===== config.mk =====
export PLATFORM = asap7
export DESIGN_NAME = io_ctrl_flat
export DESIGN_NICKNAME = d
export VERILOG_FILES = /design/src/rtl/io_ctrl_if.sv /design/src/rtl/io_ctrl.sv /design/src/flat_wrapper.sv
export SDC_FILE = /design/constraint.sdc
export NUM_CORES = 1
export LEC_CHECK = 0
export BUFFER_PORTS_ARGS = -buffer_cell BUFx2_ASAP7_75t_R
export CORE_MARGIN = 1
export CORE_UTILIZATION = 53
export CORNER = BC
export CTS_BUF_LIST = BUFx16f_ASAP7_75t_R
export DETAILED_ROUTE_END_ITERATION = 12
export PLACE_DENSITY = 0.78
export SYNTH_ARGS = -nofsm -noshare
export SYNTH_HDL_FRONTEND = slang
export SYNTH_SLANG_ARGS = --single-unit

===== constraint.sdc =====
# times in ps, capacitances in fF
create_clock -name CLK -period 250 [get_ports CLK]
set_clock_uncertainty 20 [all_clocks]
set_input_delay 62.5 -clock CLK [delete_from_list [all_inputs] [get_ports CLK]]
set_output_delay 62.5 -clock CLK [all_outputs]
set_load 3 [all_outputs]

===== src/rtl/io_ctrl_if.sv =====
// Data-memory-stage bus into the io_ctrl window.
// The CPU side is the master; io_ctrl is the slave that drives DOUT and HIT.
interface io_ctrl_if #(
    parameter int DBITS = 16
) ();
    logic [DBITS-1:0] ADDR;
    logic [DBITS-1:0] DIN;
    logic [DBITS-1:0] DOUT;
    logic             WE;
    logic             RE;
    logic             HIT;

    modport master (output ADDR, output WE, output RE, output DIN, input DOUT, input HIT);
    modport slave  (input ADDR, input WE, input RE, input DIN, output DOUT, output HIT);
endinterface


===== src/rtl/io_ctrl.sv =====
// Memory-mapped key/switch/HEX/LED/timer controller in the top 16 bytes of data space.
// Optional feature macro: IO_IRQ_EN adds the KCTRL ie bit and a registered IRQ output.
module io_ctrl #(
    parameter int DBITS      = 16,
    parameter int NKEYS      = 4,
    parameter int NSW        = 10,
    parameter int NLEDR      = 10,
    parameter int NLEDG      = 8,
    parameter int DEB_CYCLES = 50000,
    parameter int TDIV       = 50000
) (
    input  logic             CLK,
    input  logic             RESET_N,
    io_ctrl_if.slave         bus,
    input  logic [NKEYS-1:0] KEY,
    input  logic [NSW-1:0]   SW,
    output logic [DBITS-1:0] HEXVAL,
    output logic [NLEDR-1:0] LEDR,
    output logic [NLEDG-1:0] LEDG
`ifdef IO_IRQ_EN
    ,
    output logic             IRQ
`endif
);
    localparam int DW = (DEB_CYCLES > 1) ? $clog2(DEB_CYCLES) : 1;
    localparam int TW = (TDIV > 1) ? $clog2(TDIV) : 1;
    localparam logic [DW-1:0] DEB_LAST  = DW'(DEB_CYCLES - 1);
    localparam logic [TW-1:0] TDIV_LAST = TW'(TDIV - 1);

    logic [NKEYS-1:0] r_key_s1, r_key_s2, r_key_smp, r_key_db, r_key_db_d;
    logic [NSW-1:0]   r_sw_s1, r_sw_s2, r_sw_smp, r_sw_db;
    logic [DW-1:0]    r_deb_cnt;
    logic [TW-1:0]    r_pre;
    logic [DBITS-1:0] r_tcnt;
    logic             r_rdy, r_ovr;
    logic             w_ie;
    logic             w_hit, w_wr, w_kclr, w_kchg, w_tick;
    logic [2:0]       w_off;
    logic [DBITS-1:0] w_dout;

    assign w_off  = bus.ADDR[3:1];
    assign w_hit  = &bus.ADDR[DBITS-1:4];
    assign w_wr   = bus.WE & w_hit;
    assign w_kclr = (bus.RE & w_hit & (w_off == 3'd0)) | (w_wr & (w_off == 3'd2));
    assign w_kchg = |(r_key_db ^ r_key_db_d);
    assign w_tick = (r_deb_cnt == DEB_LAST);
    assign bus.HIT  = w_hit;
    assign bus.DOUT = w_dout;

    // Synchronise raw inputs and accept a new level only when two consecutive samples agree.
    always_ff @(posedge CLK or negedge RESET_N) begin
        if (!RESET_N) begin
            r_key_s1   <= {NKEYS{1'b1}};
            r_key_s2   <= {NKEYS{1'b1}};
            r_key_smp  <= {NKEYS{1'b1}};
            r_key_db   <= {NKEYS{1'b1}};
            r_key_db_d <= {NKEYS{1'b1}};
            r_sw_s1    <= {NSW{1'b0}};
            r_sw_s2    <= {NSW{1'b0}};
            r_sw_smp   <= {NSW{1'b0}};
            r_sw_db    <= {NSW{1'b0}};
            r_deb_cnt  <= {DW{1'b0}};
        end else begin
            r_key_s1   <= KEY;
            r_key_s2   <= r_key_s1;
            r_sw_s1    <= SW;
            r_sw_s2    <= r_sw_s1;
            r_key_db_d <= r_key_db;
            if (w_tick) begin
                r_deb_cnt <= {DW{1'b0}};
                r_key_db  <= (r_key_s2 & ~(r_key_s2 ^ r_key_smp)) | (r_key_db & (r_key_s2 ^ r_key_smp));
                r_sw_db   <= (r_sw_s2 & ~(r_sw_s2 ^ r_sw_smp)) | (r_sw_db & (r_sw_s2 ^ r_sw_smp));
                r_key_smp <= r_key_s2;
                r_sw_smp  <= r_sw_s2;
            end else begin
                r_deb_cnt <= r_deb_cnt + DW'(1);
            end
        end
    end

    // Key-change status: a change event always sets rdy and only flags overrun when no clear coincides.
    always_ff @(posedge CLK or negedge RESET_N) begin
        if (!RESET_N) begin
            r_rdy <= 1'b0;
            r_ovr <= 1'b0;
        end else if (w_kchg) begin
            r_rdy <= 1'b1;
            r_ovr <= w_kclr ? 1'b0 : (r_ovr | r_rdy);
        end else if (w_kclr) begin
            r_rdy <= 1'b0;
            r_ovr <= 1'b0;
        end
    end

`ifdef IO_IRQ_EN
    logic r_ie;
    assign w_ie = r_ie;

    // Interrupt enable and registered interrupt request.
    always_ff @(posedge CLK or negedge RESET_N) begin
        if (!RESET_N) begin
            r_ie <= 1'b0;
            IRQ  <= 1'b0;
        end else begin
            if (w_wr && (w_off == 3'd2)) begin
                r_ie <= bus.DIN[4];
            end
            IRQ <= r_rdy & r_ie;
        end
    end
`else
    assign w_ie = 1'b0;
`endif

    // Prescaled timer; a CPU write overrides the increment in the same clock.
    always_ff @(posedge CLK or negedge RESET_N) begin
        if (!RESET_N) begin
            r_pre  <= {TW{1'b0}};
            r_tcnt <= {DBITS{1'b0}};
        end else if (w_wr && (w_off == 3'd3)) begin
            r_pre  <= {TW{1'b0}};
            r_tcnt <= bus.DIN;
        end else if (r_pre == TDIV_LAST) begin
            r_pre  <= {TW{1'b0}};
            r_tcnt <= r_tcnt + DBITS'(1);
        end else begin
            r_pre  <= r_pre + TW'(1);
        end
    end

    // Output registers written by the CPU.
    always_ff @(posedge CLK or negedge RESET_N) begin
        if (!RESET_N) begin
            HEXVAL <= {DBITS{1'b0}};
            LEDR   <= {NLEDR{1'b0}};
            LEDG   <= {NLEDG{1'b0}};
        end else if (w_wr) begin
            case (w_off)
                3'd4:    HEXVAL <= bus.DIN;
                3'd5:    LEDR   <= bus.DIN[NLEDR-1:0];
                3'd6:    LEDG   <= bus.DIN[NLEDG-1:0];
                default: ;
            endcase
        end
    end

    // Read mux; narrow registers zero-extend, unmapped slot returns a recognisable pattern.
    always_comb begin
        w_dout = {DBITS{1'b0}};
        if (w_hit) begin
            case (w_off)
                3'd0:    w_dout = DBITS'(r_key_db);
                3'd1:    w_dout = DBITS'(r_sw_db);
                3'd2:    w_dout = DBITS'({w_ie, 2'b00, r_ovr, r_rdy});
                3'd3:    w_dout = r_tcnt;
                3'd4:    w_dout = HEXVAL;
                3'd5:    w_dout = DBITS'(LEDR);
                3'd6:    w_dout = DBITS'(LEDG);
                default: w_dout = DBITS'(16'hDEAD);
            endcase
        end else begin
            w_dout = {DBITS{1'b0}};
        end
    end
endmodule

===== src/flat_wrapper.sv =====
// flat-port wrapper written by rule: the top's interface ports become plain ports
module io_ctrl_flat 
#(
    parameter int DBITS      = 16,
    parameter int NKEYS      = 4,
    parameter int NSW        = 10,
    parameter int NLEDR      = 10,
    parameter int NLEDG      = 8,
    parameter int DEB_CYCLES = 50000,
    parameter int TDIV       = 50000
)
  (CLK, RESET_N, KEY, SW, HEXVAL, LEDR, LEDG, bus_ADDR, bus_WE, bus_RE, bus_DIN, bus_DOUT, bus_HIT);
  io_ctrl_if #(.DBITS(DBITS)) bus_i ();
  input  logic CLK;
  input  logic RESET_N;
  input  logic [NKEYS-1:0] KEY;
  input  logic [NSW-1:0] SW;
  output logic [DBITS-1:0] HEXVAL;
  output logic [NLEDR-1:0] LEDR;
  output logic [NLEDG-1:0] LEDG;
  input wire logic [$bits(bus_i.ADDR)-1:0] bus_ADDR;
  input wire logic [$bits(bus_i.WE)-1:0] bus_WE;
  input wire logic [$bits(bus_i.RE)-1:0] bus_RE;
  input wire logic [$bits(bus_i.DIN)-1:0] bus_DIN;
  output wire logic [$bits(bus_i.DOUT)-1:0] bus_DOUT;
  output wire logic [$bits(bus_i.HIT)-1:0] bus_HIT;
  assign bus_i.ADDR = bus_ADDR;
  assign bus_i.WE = bus_WE;
  assign bus_i.RE = bus_RE;
  assign bus_i.DIN = bus_DIN;
  assign bus_DOUT = bus_i.DOUT;
  assign bus_HIT = bus_i.HIT;
  io_ctrl #(.DBITS(DBITS), .NKEYS(NKEYS), .NSW(NSW), .NLEDR(NLEDR), .NLEDG(NLEDG), .DEB_CYCLES(DEB_CYCLES), .TDIV(TDIV)) u_core (.CLK(CLK), .RESET_N(RESET_N), .bus(bus_i), .KEY(KEY), .SW(SW), .HEXVAL(HEXVAL), .LEDR(LEDR), .LEDG(LEDG));
endmodule

==> reports/results.tsv, run 1 <==
stage	metric	value	unit
placed_design	Post-DP HPWL	1600	um
placed_design	Post-DP Area	126	um^2
timing	Final TNS setup	-274	ps
timing	final setup fails	16	
timing	Min Hold Slack	2.33	ps
logic_synthesis	fraction of registers with async set/reset	100	%
global_routing	first-pass GRT wire length	3470	um
worst_setup_path	slowest CP cell	DFFASRHQNx1	
timing	Slew HR	70.7	%
worst_setup_path	Worst Path Max Fanout	2	
floorplanning	full die area	259	um^2
floorplanning	Die Y	16.1	um
placed_design	Cells after DPL	1054	
logic_synthesis	largest cells by area after synthesis	DFFASRHQNx1 (52%), AO21x1 (5.4%), AND3x1 (5.0%)	
final_layout	nets	1061	
global_routing	vias in the first global route	7019	
worst_setup_path	Critical Setup Path Class	flop to output port	
cts	CTS Buf Count	17	
worst_setup_path	max incr delay on CP	41	ps
cts	worst skew pair latency	52	ps
timing	RSZ-0062 raised after global routing	yes	
final_layout	Area Growth Syn to Fin	30.9	%
timing	minimum clock period	277	ps
cts	CTS sink count	144	
floorplanning	Initial Utilization	54.5	%
pwr	leakage	76.0	nW
logic_synthesis	Primary FF master, synth	DFFASRHQNx1	
route	1st-iter DRT viols	221	
logic_synthesis	Seq cells post-synth	144	
route	routed wire length	2220	um
final_layout	diode count	0	
cts	H-tree depth	4	
final_layout	layout cell share with drive strength beyond 1	35.4	%
logic_synthesis	Post-Synthesis Cell Area	105	um^2
route	Antenna Nets Post-Route	0	
floorplanning	chip width	16.1	um
final_layout	footprint of the multi-input gates	45.4	um^2
pwr	pwr dens	13500	mW/mm^2
final_layout	Post-Layout Cell Count	1126	
logic_synthesis	sequential share of the synthesized area	51.8	%
cts	Longest Clk Path Bufs	2	
logic_synthesis	Unique masters post-synth	39	
logic_synthesis	post-synth top area share	51.8	%
floorplanning	row cnt	51	
route	vias per inst	6.88	
logic_synthesis	most frequent cell after synthesis	DFFASRHQNx1	
logic_synthesis	Avg Synthesized Cell Area	0.154	um^2
placed_design	gpl congestion	0.619	
timing	endpoints failing hold	0	
worst_hold_path	Worst Hold Launch	SW[1]	
timing	Max Slew Vio Count	0	
logic_synthesis	most instantiated cells after synthesis	DFFASRHQNx1 (144), INVx1 (75), AO21x1 (65), AND3x1 (60), AND4x1 (39)	
global_routing	total gr overflow	0	
pwr	Max IR drop VDD	9.79	mV
worst_setup_path	crit end category	output port	
outcome	failing checks	negative setup slack	
route	WL/cell	1.97	um
cts	root buffer cell	BUFx16f	
logic_synthesis	cell taking the most area after synthesis	DFFASRHQNx1	
timing	upper clock frequency limit	3.61	GHz
outcome	outcome	complete, but fails checks	
worst_setup_path	worst reg2reg path startpoint	u_core.r_pre[2]	
final_layout	design area	138	um^2
logic_synthesis	Mapped Cells	683	
route	residual DRC count	0	
global_routing	largest net degree at the start of global routing	45	
floorplanning	Core ar.	193	um^2
worst_setup_path	Worst setup SP type	flop	
placed_design	I/O Buffers	99	
timing	period utilization	111	%
timing	PnR worst setup slack	-27.2	ps
worst_setup_path	Worst Setup SP	u_core.LEDR[9]	
timing	Least-Margin Pin Slew	93.7	ps
final_layout	number of fill cells	934	
route	routed via count	7742	
cts	CTS tree	done	
cts	Reg clk slew, reported paths	10	ps
floorplanning	boundary pin count	101	
worst_setup_path	Worst EP required	168	ps
run	Max Cap Viol	0	
worst_hold_path	Hold WC Path Type	input pin to flop	
final_layout	register area	54.6	um^2
global_routing	global-route usage over all layers	10.4	%
worst_setup_path	Arr. time, crit path	195	ps
worst_setup_path	crit-path cells	AND2x2 > AO21x1 > OR3x1 > OA211x2 > NOR2x1 > BUFx3	
logic_synthesis	Yosys warning count	1	
route	DR pass1 iterations	4	
## power breakdown
group,switching [W],leakage (nW),internal [W]
Clock,0.000431,6.54,0.000659
Sequential,0.0000154,15.4,0.000575
Combinational,0.000100,54.1,0.0000780
Total,0.000547,76.0,0.00131
## through the flow
stage	power [W]	utilization [%]	setup WS, ps
finish	0.00186	71.3	-27.2
global route	0.00191	71.3	-35.5
CTS	0.00186	70.2	-26.3
detailed placement	0.000758	65.0	-34.7
global placement	0.000757	65.0	-34.5
floorplan	0.000693	-	-1.45
## state kept, by name (all words and copies together) (netlist names)
name and cells:
u_core.HEXVAL 16, u_core.LEDG 8, u_core.LEDR 10, u_core.r_deb_cnt 16, u_core.r_key_db 4, u_core.r_key_db_d 4
u_core.r_key_s1 4, u_core.r_key_s2 4, u_core.r_key_smp 4, u_core.r_ovr 1, u_core.r_pre 16, u_core.r_rdy 1
u_core.r_sw_db 10, u_core.r_sw_s1 10, u_core.r_sw_s2 10, u_core.r_sw_smp 10, u_core.r_tcnt 16
## critical path: cells and delay by family, from the launching register on
| kind | cells | cell delay, ps |
|---|---|---|
| flops | 1 | 41 |
| buf+inv | 1 | 16 |
| simple gates | 3 | 48 |
| compound gates | 2 | 43 |
## worst paths after layout
kind | end | slack, ps | depth (start not counted)
min reg2reg | u_core.r_key_s2[3] | 7 | 1
max reg2reg | u_core.r_tcnt[4] | 8 | 6
max | bus_DOUT[9] | -27 | 6
min | u_core.r_sw_s1[1] | 2 | 2
max in group asynchronous | u_core.r_key_s1[3] | 124 | 3
min in group asynchronous | u_core.LEDG[7] | 12 | 2
## area by class of cell
cell class              count  area share [%]
flip-flops and latches    144            39.6
multi-input cells         428            32.9
repair buffers            200            12.9
tie cells                 144            4.57
clock buffers              17            3.96
inverters                  75            2.54
well taps                 102            2.16
clock inverters            15            1.27
repair inverters            1          0.0529
## cells in the final DEF (no fill, tap or decap), drive strengths merged, types with 17 or more instances in the layout
master	synthesis	final
TIEHI	1	144
AND3	60	60
NAND2	26	26
AO21	65	65
OR3	24	24
DFFASRHQN	144	144
AOI21	17	17
AND2	32	32
XNOR2	24	24
BUF	35	217
AND4	39	39
INV	75	89
NOR2	28	28
OA21	31	31
## cells by family after synthesis
group                  share of synthesized area [%]
other                                         0.0415
AND/OR/NAND/NOR                                 21.8
buffers and inverters                           5.68
AO/OA/AOI/OAI                                   15.9
flip-flops                                      51.8
XOR/XNOR                                        4.73
## routing by layer
metal,vias up,track usage (%),wire length (um)
M3,554,20.6,1100
M6,0,0,0
M1,2867,-,-
M2,4253,24.8,786
M7,-,0,0
M4,68,2.62,252
M5,0,3.47,80
## repair_timing
action	in CTS	in global routing
gates resized for setup	32	27
setup buffers	10	7
pin swaps	13	13
hold buffers	15	6
cloned	2	0
setup endpoints to repair	16	20
hold endpoints to repair	17	6
Power figures use the tool's default switching activity.
==> run 2: changes to the inputs <==
--- a/config.mk
+++ b/config.mk
@@ -7,11 +7,11 @@
 export LEC_CHECK = 0
 export BUFFER_PORTS_ARGS = -buffer_cell BUFx2_ASAP7_75t_R
 export CORE_MARGIN = 1
-export CORE_UTILIZATION = 53
+export CORE_UTILIZATION = 59
 export CORNER = BC
 export CTS_BUF_LIST = BUFx16f_ASAP7_75t_R
 export DETAILED_ROUTE_END_ITERATION = 12
-export PLACE_DENSITY = 0.78
+export PLACE_DENSITY = 0.82
 export SYNTH_ARGS = -nofsm -noshare
 export SYNTH_HDL_FRONTEND = slang
 export SYNTH_SLANG_ARGS = --single-unit
==> constraint.sdc (replaced) <==
# times in ps, capacitances in fF
create_clock -name CLK -period 290 [get_ports CLK]
set_clock_uncertainty 20 [all_clocks]
set_input_delay 72.5 -clock CLK [delete_from_list [all_inputs] [get_ports CLK]]
set_output_delay 72.5 -clock CLK [all_outputs]
set_load 3 [all_outputs]
==> reports/results.tsv, run 2 (same netlist as run 1, synthesis figures left out) <==
stage	metric	value	unit	change
floorplanning	chip width	15.4	um	-4.6%
final_layout	most frequent cells in the layout	DFFASRHQNx1 (144), TIEHIx1 (144), BUFx2 (92)		
final_layout	design area	133	um^2	-3.7%
worst_setup_path	Worst Path Max Fanout	5		+3
floorplanning	boundary pin count	101		unchanged
outcome	failing checks	negative setup slack		
timing	Least-Margin Pin Slew	103	ps	+9.03 ps
placed_design	Post-DP Area	123	um^2	-1.9%
global_routing	first-pass GRT wire length	3340	um	-3.8%
pwr	switching power	0.000482	W	-12%
route	vias per inst	7.04		+2.3%
floorplanning	row cnt	49		-3.9%
final_layout	nets	1006		-5.2%
pwr	Clock Power Share	59.9	%	+1.3 points
timing	PnR worst setup slack	-0.248	ps	+27.0 ps
floorplanning	Initial Utilization	59.9	%	+5.5 points
route	routed wire length	2120	um	-4.6%
route	M3 WL post-DR	1080	um	-2.0%
pwr	Sw Ratio	30.0	%	+0.60 points
final_layout	final core utilization	75.5	%	+4.2 points
worst_hold_path	Hold WC Path Type	input pin to flop		
pwr	Power, Total	0.00161	W	-14%
placed_design	I/O Buffers	99		unchanged
route	Antenna Nets Post-Route	0		unchanged
worst_setup_path	FF-to-FF End	u_core.r_pre[14]		
route	routed via count	7507		-3.0%
worst_setup_path	Arr. time, crit path	198	ps	+3 ps
cts	CTS hold repair buffers	0		-15
pwr	Max IR drop VDD	6.31	mV	-35%
pwr	Int Pwr	0.00112	W	-14%
worst_setup_path	path depth of the worst reg2reg path	5		-1
final_layout	Area Growth Syn to Fin	26.0	%	
cts	CTS sink count	144		unchanged
floorplanning	full die area	236	um^2	-8.9%
global_routing	vias in the first global route	6893		-1.8%
worst_setup_path	critical path depth	8		+2
floorplanning	Die Y	15.4	um	-4.6%
placed_design	gpl congestion	0.583		-5.8%
route	wire length on M2	718	um	-8.7%
cts	root buffer cell	BUFx16f		
placed_design	Cells after DPL	1027		-2.6%
worst_setup_path	Worst setup SP type	input pin		
global_routing	global-route usage over all layers	11.2	%	+0.78 points
cts	worst skew pair latency	48	ps	-4 ps
worst_setup_path	critical path capture point	bus_DOUT[2]		
worst_setup_path	max incr delay on CP	22	ps	-20 ps
pwr	Comb power frac	8.1	%	-1.5 points
route	residual DRC count	0		unchanged
worst_setup_path	crit-path cells	BUFx4f > INVx3 > BUFx6f > OR3x1 > OA21x2 > AND4x1 > NOR2x1 > BUFx3		
floorplanning	Core ar.	176	um^2	-9.1%
cts	CTS Buf Count	17		unchanged
placed_design	Post-DP HPWL	1550	um	-3.2%
cts	H-tree depth	4		unchanged
cts	Longest Clk Path Bufs	2		unchanged
pwr	pwr dens	12100	mW/mm^2	-10%
final_layout	Post-Layout Cell Count	1067		-5.2%
route	DR pass1 iterations	4		unchanged
cts	Reg clk slew, reported paths	11	ps	+2 ps
run	Max Cap Viol	0		unchanged
timing	Final TNS setup	-0.248	ps	+274 ps
worst_setup_path	worst reg2reg path startpoint	u_core.r_pre[0]		
worst_setup_path	cell family with most CP delay	buffers and inverters		
global_routing	largest net degree at the start of global routing	45		unchanged
worst_setup_path	crit end category	output port		
timing	upper clock frequency limit	3.45	GHz	
final_layout	layout cell share with drive strength beyond 1	31.1	%	-4.4 points
final_layout	diode count	0		unchanged
timing	endpoints failing hold	0		unchanged
timing	Max Slew Vio Count	0		unchanged
route	1st-iter DRT viols	343		+55%
route	WL/cell	1.98	um	+0.68%
cts	CTS tree	done		
worst_setup_path	slowest CP cell	AND4x1		
timing	minimum clock period	290	ps	
route	routed length on M4	254	um	+0.79%
timing	final setup fails	1		-15
global_routing	total gr overflow	0		unchanged
worst_setup_path	count of buffer and inverter cells on the critical path	4		+3
timing	Slew HR	67.9	%	-2.8 points
timing	period utilization	100	%	
timing	RSZ-0062 raised after global routing	yes		
worst_setup_path	Worst Setup SP	bus_ADDR[2]		
worst_hold_path	Worst Hold Launch	SW[0]		
pwr	leakage	69.7	nW	-8.3%
outcome	outcome	complete, but fails checks		
worst_setup_path	internal reg-to-reg setup slack	17	ps	+9 ps
worst_setup_path	Critical Setup Path Class	input pin to output port		
worst_setup_path	Worst EP required	198	ps	+30 ps
pwr	register share of total power	32.0	%	+0.2 points
## run 2: how the worst min path moves through the flow
stage / endpoint / slack [ps] / cells past startpoint
2_1_floorplan: u_core.r_key_s2[0] / 11 / 1
5_1_grt: u_core.r_sw_s1[5] / 0.1 / 1
6_report: u_core.r_sw_s1[0] / 3 / 1
3_3_place_gp: u_core.r_sw_s2[7] / 11 / 1
3_5_place_dp: u_core.r_sw_s2[3] / 11 / 1
4_1_cts: u_core.r_sw_s1[8] / 1 / 1
## run 2: repair_timing
action / in CTS / in global routing
gates resized for setup: 21 / 11
endpoints found under the setup margin: 16 / 16
pin swaps: 4 / 7
gates cloned: 1 / 2
setup buffers: 2 / 3
## run 2: per-stage QoR
step,setup WS [ps],hold WS [ps]
finish,-0.248,2.84
detailed placement,-13.5,11.2
floorplan,-3.84,10.8
global placement,-13.0,10.9
global route,-3.39,0.110
CTS,0.239,1.34
## run 2: per-layer routing
layer / up-vias / global-route usage [%] / part of all wire, %
M1: 2758 / - / -
M2: 4162 / 26.3 / 34
M3: 520 / 22.6 / 51
M4: 67 / 3.24 / 12
M5: 0 / 3.12 / 3.1
M6: 0 / 0 / 0
M7: - / 0 / 0
## run 2: power by group through the flow
stage          Combinational, W  Sequential, W  Clock (W)
6_report               0.000130       0.000515   0.000962
5_1_grt                0.000136       0.000515   0.000992
4_1_cts                0.000124       0.000515   0.000966
3_5_place_dp           0.000121       0.000524          0
3_3_place_gp           0.000120       0.000523          0
2_1_floorplan         0.0000709       0.000522          0
## run 2: area by class of cell
class,instances,area [um^2]
clock buffer,17,5.45
clock inverter,15,2.38
fill,820,43.0
inverter,75,3.38
multi-input combinational,428,44.8
sequential,144,54.6
tap,98,2.86
tie,144,6.30
timing repair buffer,146,13.0
==> run 3: changes to the inputs <==
--- a/config.mk
+++ b/config.mk
@@ -6,12 +6,14 @@
 export NUM_CORES = 1
 export LEC_CHECK = 0
 export BUFFER_PORTS_ARGS = -buffer_cell BUFx2_ASAP7_75t_R
+export CELL_PAD_IN_SITES_DETAIL_PLACEMENT = 0
+export CELL_PAD_IN_SITES_GLOBAL_PLACEMENT = 1
 export CORE_MARGIN = 1
-export CORE_UTILIZATION = 59
+export CORE_UTILIZATION = 48
 export CORNER = BC
 export CTS_BUF_LIST = BUFx16f_ASAP7_75t_R
 export DETAILED_ROUTE_END_ITERATION = 12
-export PLACE_DENSITY = 0.82
+export PLACE_DENSITY_LB_ADDON = 0.1
 export SYNTH_ARGS = -nofsm -noshare
 export SYNTH_HDL_FRONTEND = slang
 export SYNTH_SLANG_ARGS = --single-unit
==> reports/results.tsv, run 3 (same netlist as run 1, synthesis figures left out) <==
stage	metric	value	unit	change
final_layout	number of fill cells	1158		+41%
worst_setup_path	count of buffer and inverter cells on the critical path	2		-2
route	routed via count	7530		+0.31%
floorplanning	Initial Utilization	49.0	%	-11 points
global_routing	largest net degree at the start of global routing	71		+58%
cts	CTS Buf Count	17		unchanged
timing	Max Slew Vio Count	0		unchanged
cts	Longest Clk Path Bufs	2		unchanged
cts	CTS tree	done		
floorplanning	row cnt	54		+10%
timing	Least-Margin Pin Slew	99.9	ps	-2.80 ps
timing	Slew HR	68.8	%	+0.88 points
worst_hold_path	Hold WC Path Type	input pin to flop		
route	Antenna Nets Post-Route	0		unchanged
timing	upper clock frequency limit	3.46	GHz	+0.56%
outcome	outcome	finished, final reports clean		
worst_setup_path	Arr. time, crit path	196	ps	-2 ps
placed_design	gpl congestion	0.619		+6.3%
worst_hold_path	Worst Hold Launch	SW[5]		
final_layout	register area	54.6	um^2	unchanged
route	DR pass1 iterations	4		unchanged
worst_hold_path	Hold Path Stages	1		unchanged
final_layout	diode count	0		unchanged
final_layout	most frequent cells in the layout	DFFASRHQNx1 (144), TIEHIx1 (144), BUFx2 (94)		
cts	H-tree depth	4		unchanged
placed_design	Cells after DPL	1045		+1.8%
final_layout	nets	1025		+1.9%
worst_setup_path	Worst Path Max Fanout	4		-1
global_routing	first-pass GRT wire length	3530	um	+5.8%
worst_setup_path	crit-path cells	BUFx4 > AND2x2 > AO21x1 > OR3x1 > OA211x2 > NOR2x1 > BUFx3		
worst_setup_path	max incr delay on CP	28	ps	+6 ps
final_layout	Area Growth Syn to Fin	28.0	%	
worst_setup_path	internal reg-to-reg setup slack	41	ps	+24 ps
cts	Reg clk slew, reported paths	11	ps	about the same
final_layout	footprint of the multi-input gates	44.9	um^2	+0.23%
timing	Final TNS setup	0	ps	+0.248 ps
timing	endpoints failing hold	0		unchanged
worst_setup_path	worst reg2reg path startpoint	u_core.r_pre[10]		
route	residual DRC count	0		unchanged
worst_setup_path	path depth of the worst reg2reg path	5		unchanged
floorplanning	Core ar.	215	um^2	+22%
route	vias per inst	6.87		-2.3%
timing	minimum clock period	289	ps	-1.61 ps
placed_design	Post-DP HPWL	1670	um	+7.3%
floorplanning	boundary pin count	101		unchanged
floorplanning	Die Y	16.8	um	+9.5%
run	Max Cap Viol	0		unchanged
global_routing	vias in the first global route	7164		+3.9%
floorplanning	chip width	16.8	um	+9.5%
global_routing	global-route usage over all layers	9.70	%	-1.5 points
final_layout	design area	135	um^2	+1.6%
final_layout	layout cell share with drive strength beyond 1	32.4	%	+1.3 points
placed_design	I/O Buffers	99		unchanged
worst_setup_path	crit end category	output port		
pwr	Max IR drop VDD	6.78	mV	+7.3%
worst_setup_path	cell family with most CP delay	simple AND/OR/NAND/NOR gates		
timing	period utilization	99.5	%	-0.56 points
worst_setup_path	FF-to-FF End	u_core.r_tcnt[13]		
final_layout	final core utilization	62.7	%	-13 points
timing	final setup fails	0		-1
final_layout	Post-Layout Cell Count	1096		+2.7%
timing	RSZ-0062 raised after global routing	yes		
placed_design	Post-DP Area	124	um^2	+0.66%
worst_hold_path	Hold Path End	u_core.r_sw_s1[5]		
cts	CTS sink count	144		unchanged
pwr	pwr dens	12000	mW/mm^2	-1.0%
cts	worst skew pair latency	50	ps	+2 ps
route	1st-iter DRT viols	195		-43%
pwr	leakage	71.4	nW	+2.3%
worst_setup_path	slowest CP cell	OA211x2		
global_routing	total gr overflow	0		unchanged
worst_setup_path	Worst EP required	198	ps	about the same
route	routed wire length	2220	um	+5.1%
route	WL/cell	2.03	um	+2.3%
worst_setup_path	Worst setup SP type	input pin		
worst_setup_path	Critical Setup Path Class	input pin to output port		
floorplanning	full die area	283	um^2	+20%
cts	root buffer cell	BUFx16f		
[run 3: report_power, final]
group          total, W  switching, W  internal [W]  leakage, nW
registers      0.000515     0.0000191      0.000496         15.4
clock network  0.000966      0.000391      0.000575         6.74
logic          0.000135     0.0000767     0.0000581         49.2
[run 3: final cells by class]
class                      instances  area share (%)
tie                              144            4.67
timing repair buffer             165            10.7
sequential                       144            40.5
multi-input combinational        428            33.3
tap                              108            2.34
clock buffer                      17            4.04
inverter                          75            2.52
clock inverter                    15            1.91
[run 3: how the worst max path moves through the flow]
stage                           from          end  slack, ps  depth (start not counted)
floorplan                bus_ADDR[1]  bus_DOUT[8]         -4                          5
global placement         bus_ADDR[3]  bus_DOUT[2]        -19                          8
detailed placement       bus_ADDR[3]  bus_DOUT[2]        -19                          8
CTS                      bus_ADDR[1]  bus_DOUT[6]         -1                          7
global route        u_core.HEXVAL[1]  bus_DOUT[1]         -1                          6
finish                   bus_ADDR[3]  bus_DOUT[9]          1                          7
[run 3: metal layers]
layer	part of all wire [%]	routed length (um)	up-vias	GRT usage, %
M1	-	-	2796	-
M2	37	824	4198	22.7
M3	51	1130	448	19.6
M4	8.6	191	84	2.41
M5	3.2	72	2	2.79
M6	0	0	2	0
M7	0.18	4	-	0.182
[run 3: metrics by stage]
step | setup slack, ps | hold WS (ps) | total power (W)
after global placement | -18.8 | 10.9 | 0.000645
after floorplan | -3.84 | 10.8 | 0.000593
after detailed placement | -18.9 | 11.4 | 0.000647
final | 1.36 | 1.63 | 0.00162
after global routing | -1.28 | 0.917 | 0.00165
after CTS | -0.990 | 0.740 | 0.00162
[run 3: timing repair]
| item | in CTS | in global routing |
|---|---|---|
| setup endpoints to repair | 16 | 16 |
| cloned | 1 | 1 |
| pin swaps | 4 | 9 |
| hold buffers | 6 | 0 |
| endpoints found under the hold margin | 6 | 0 |
| setup buffers | 7 | 4 |
| resized for setup | 23 | 12 |
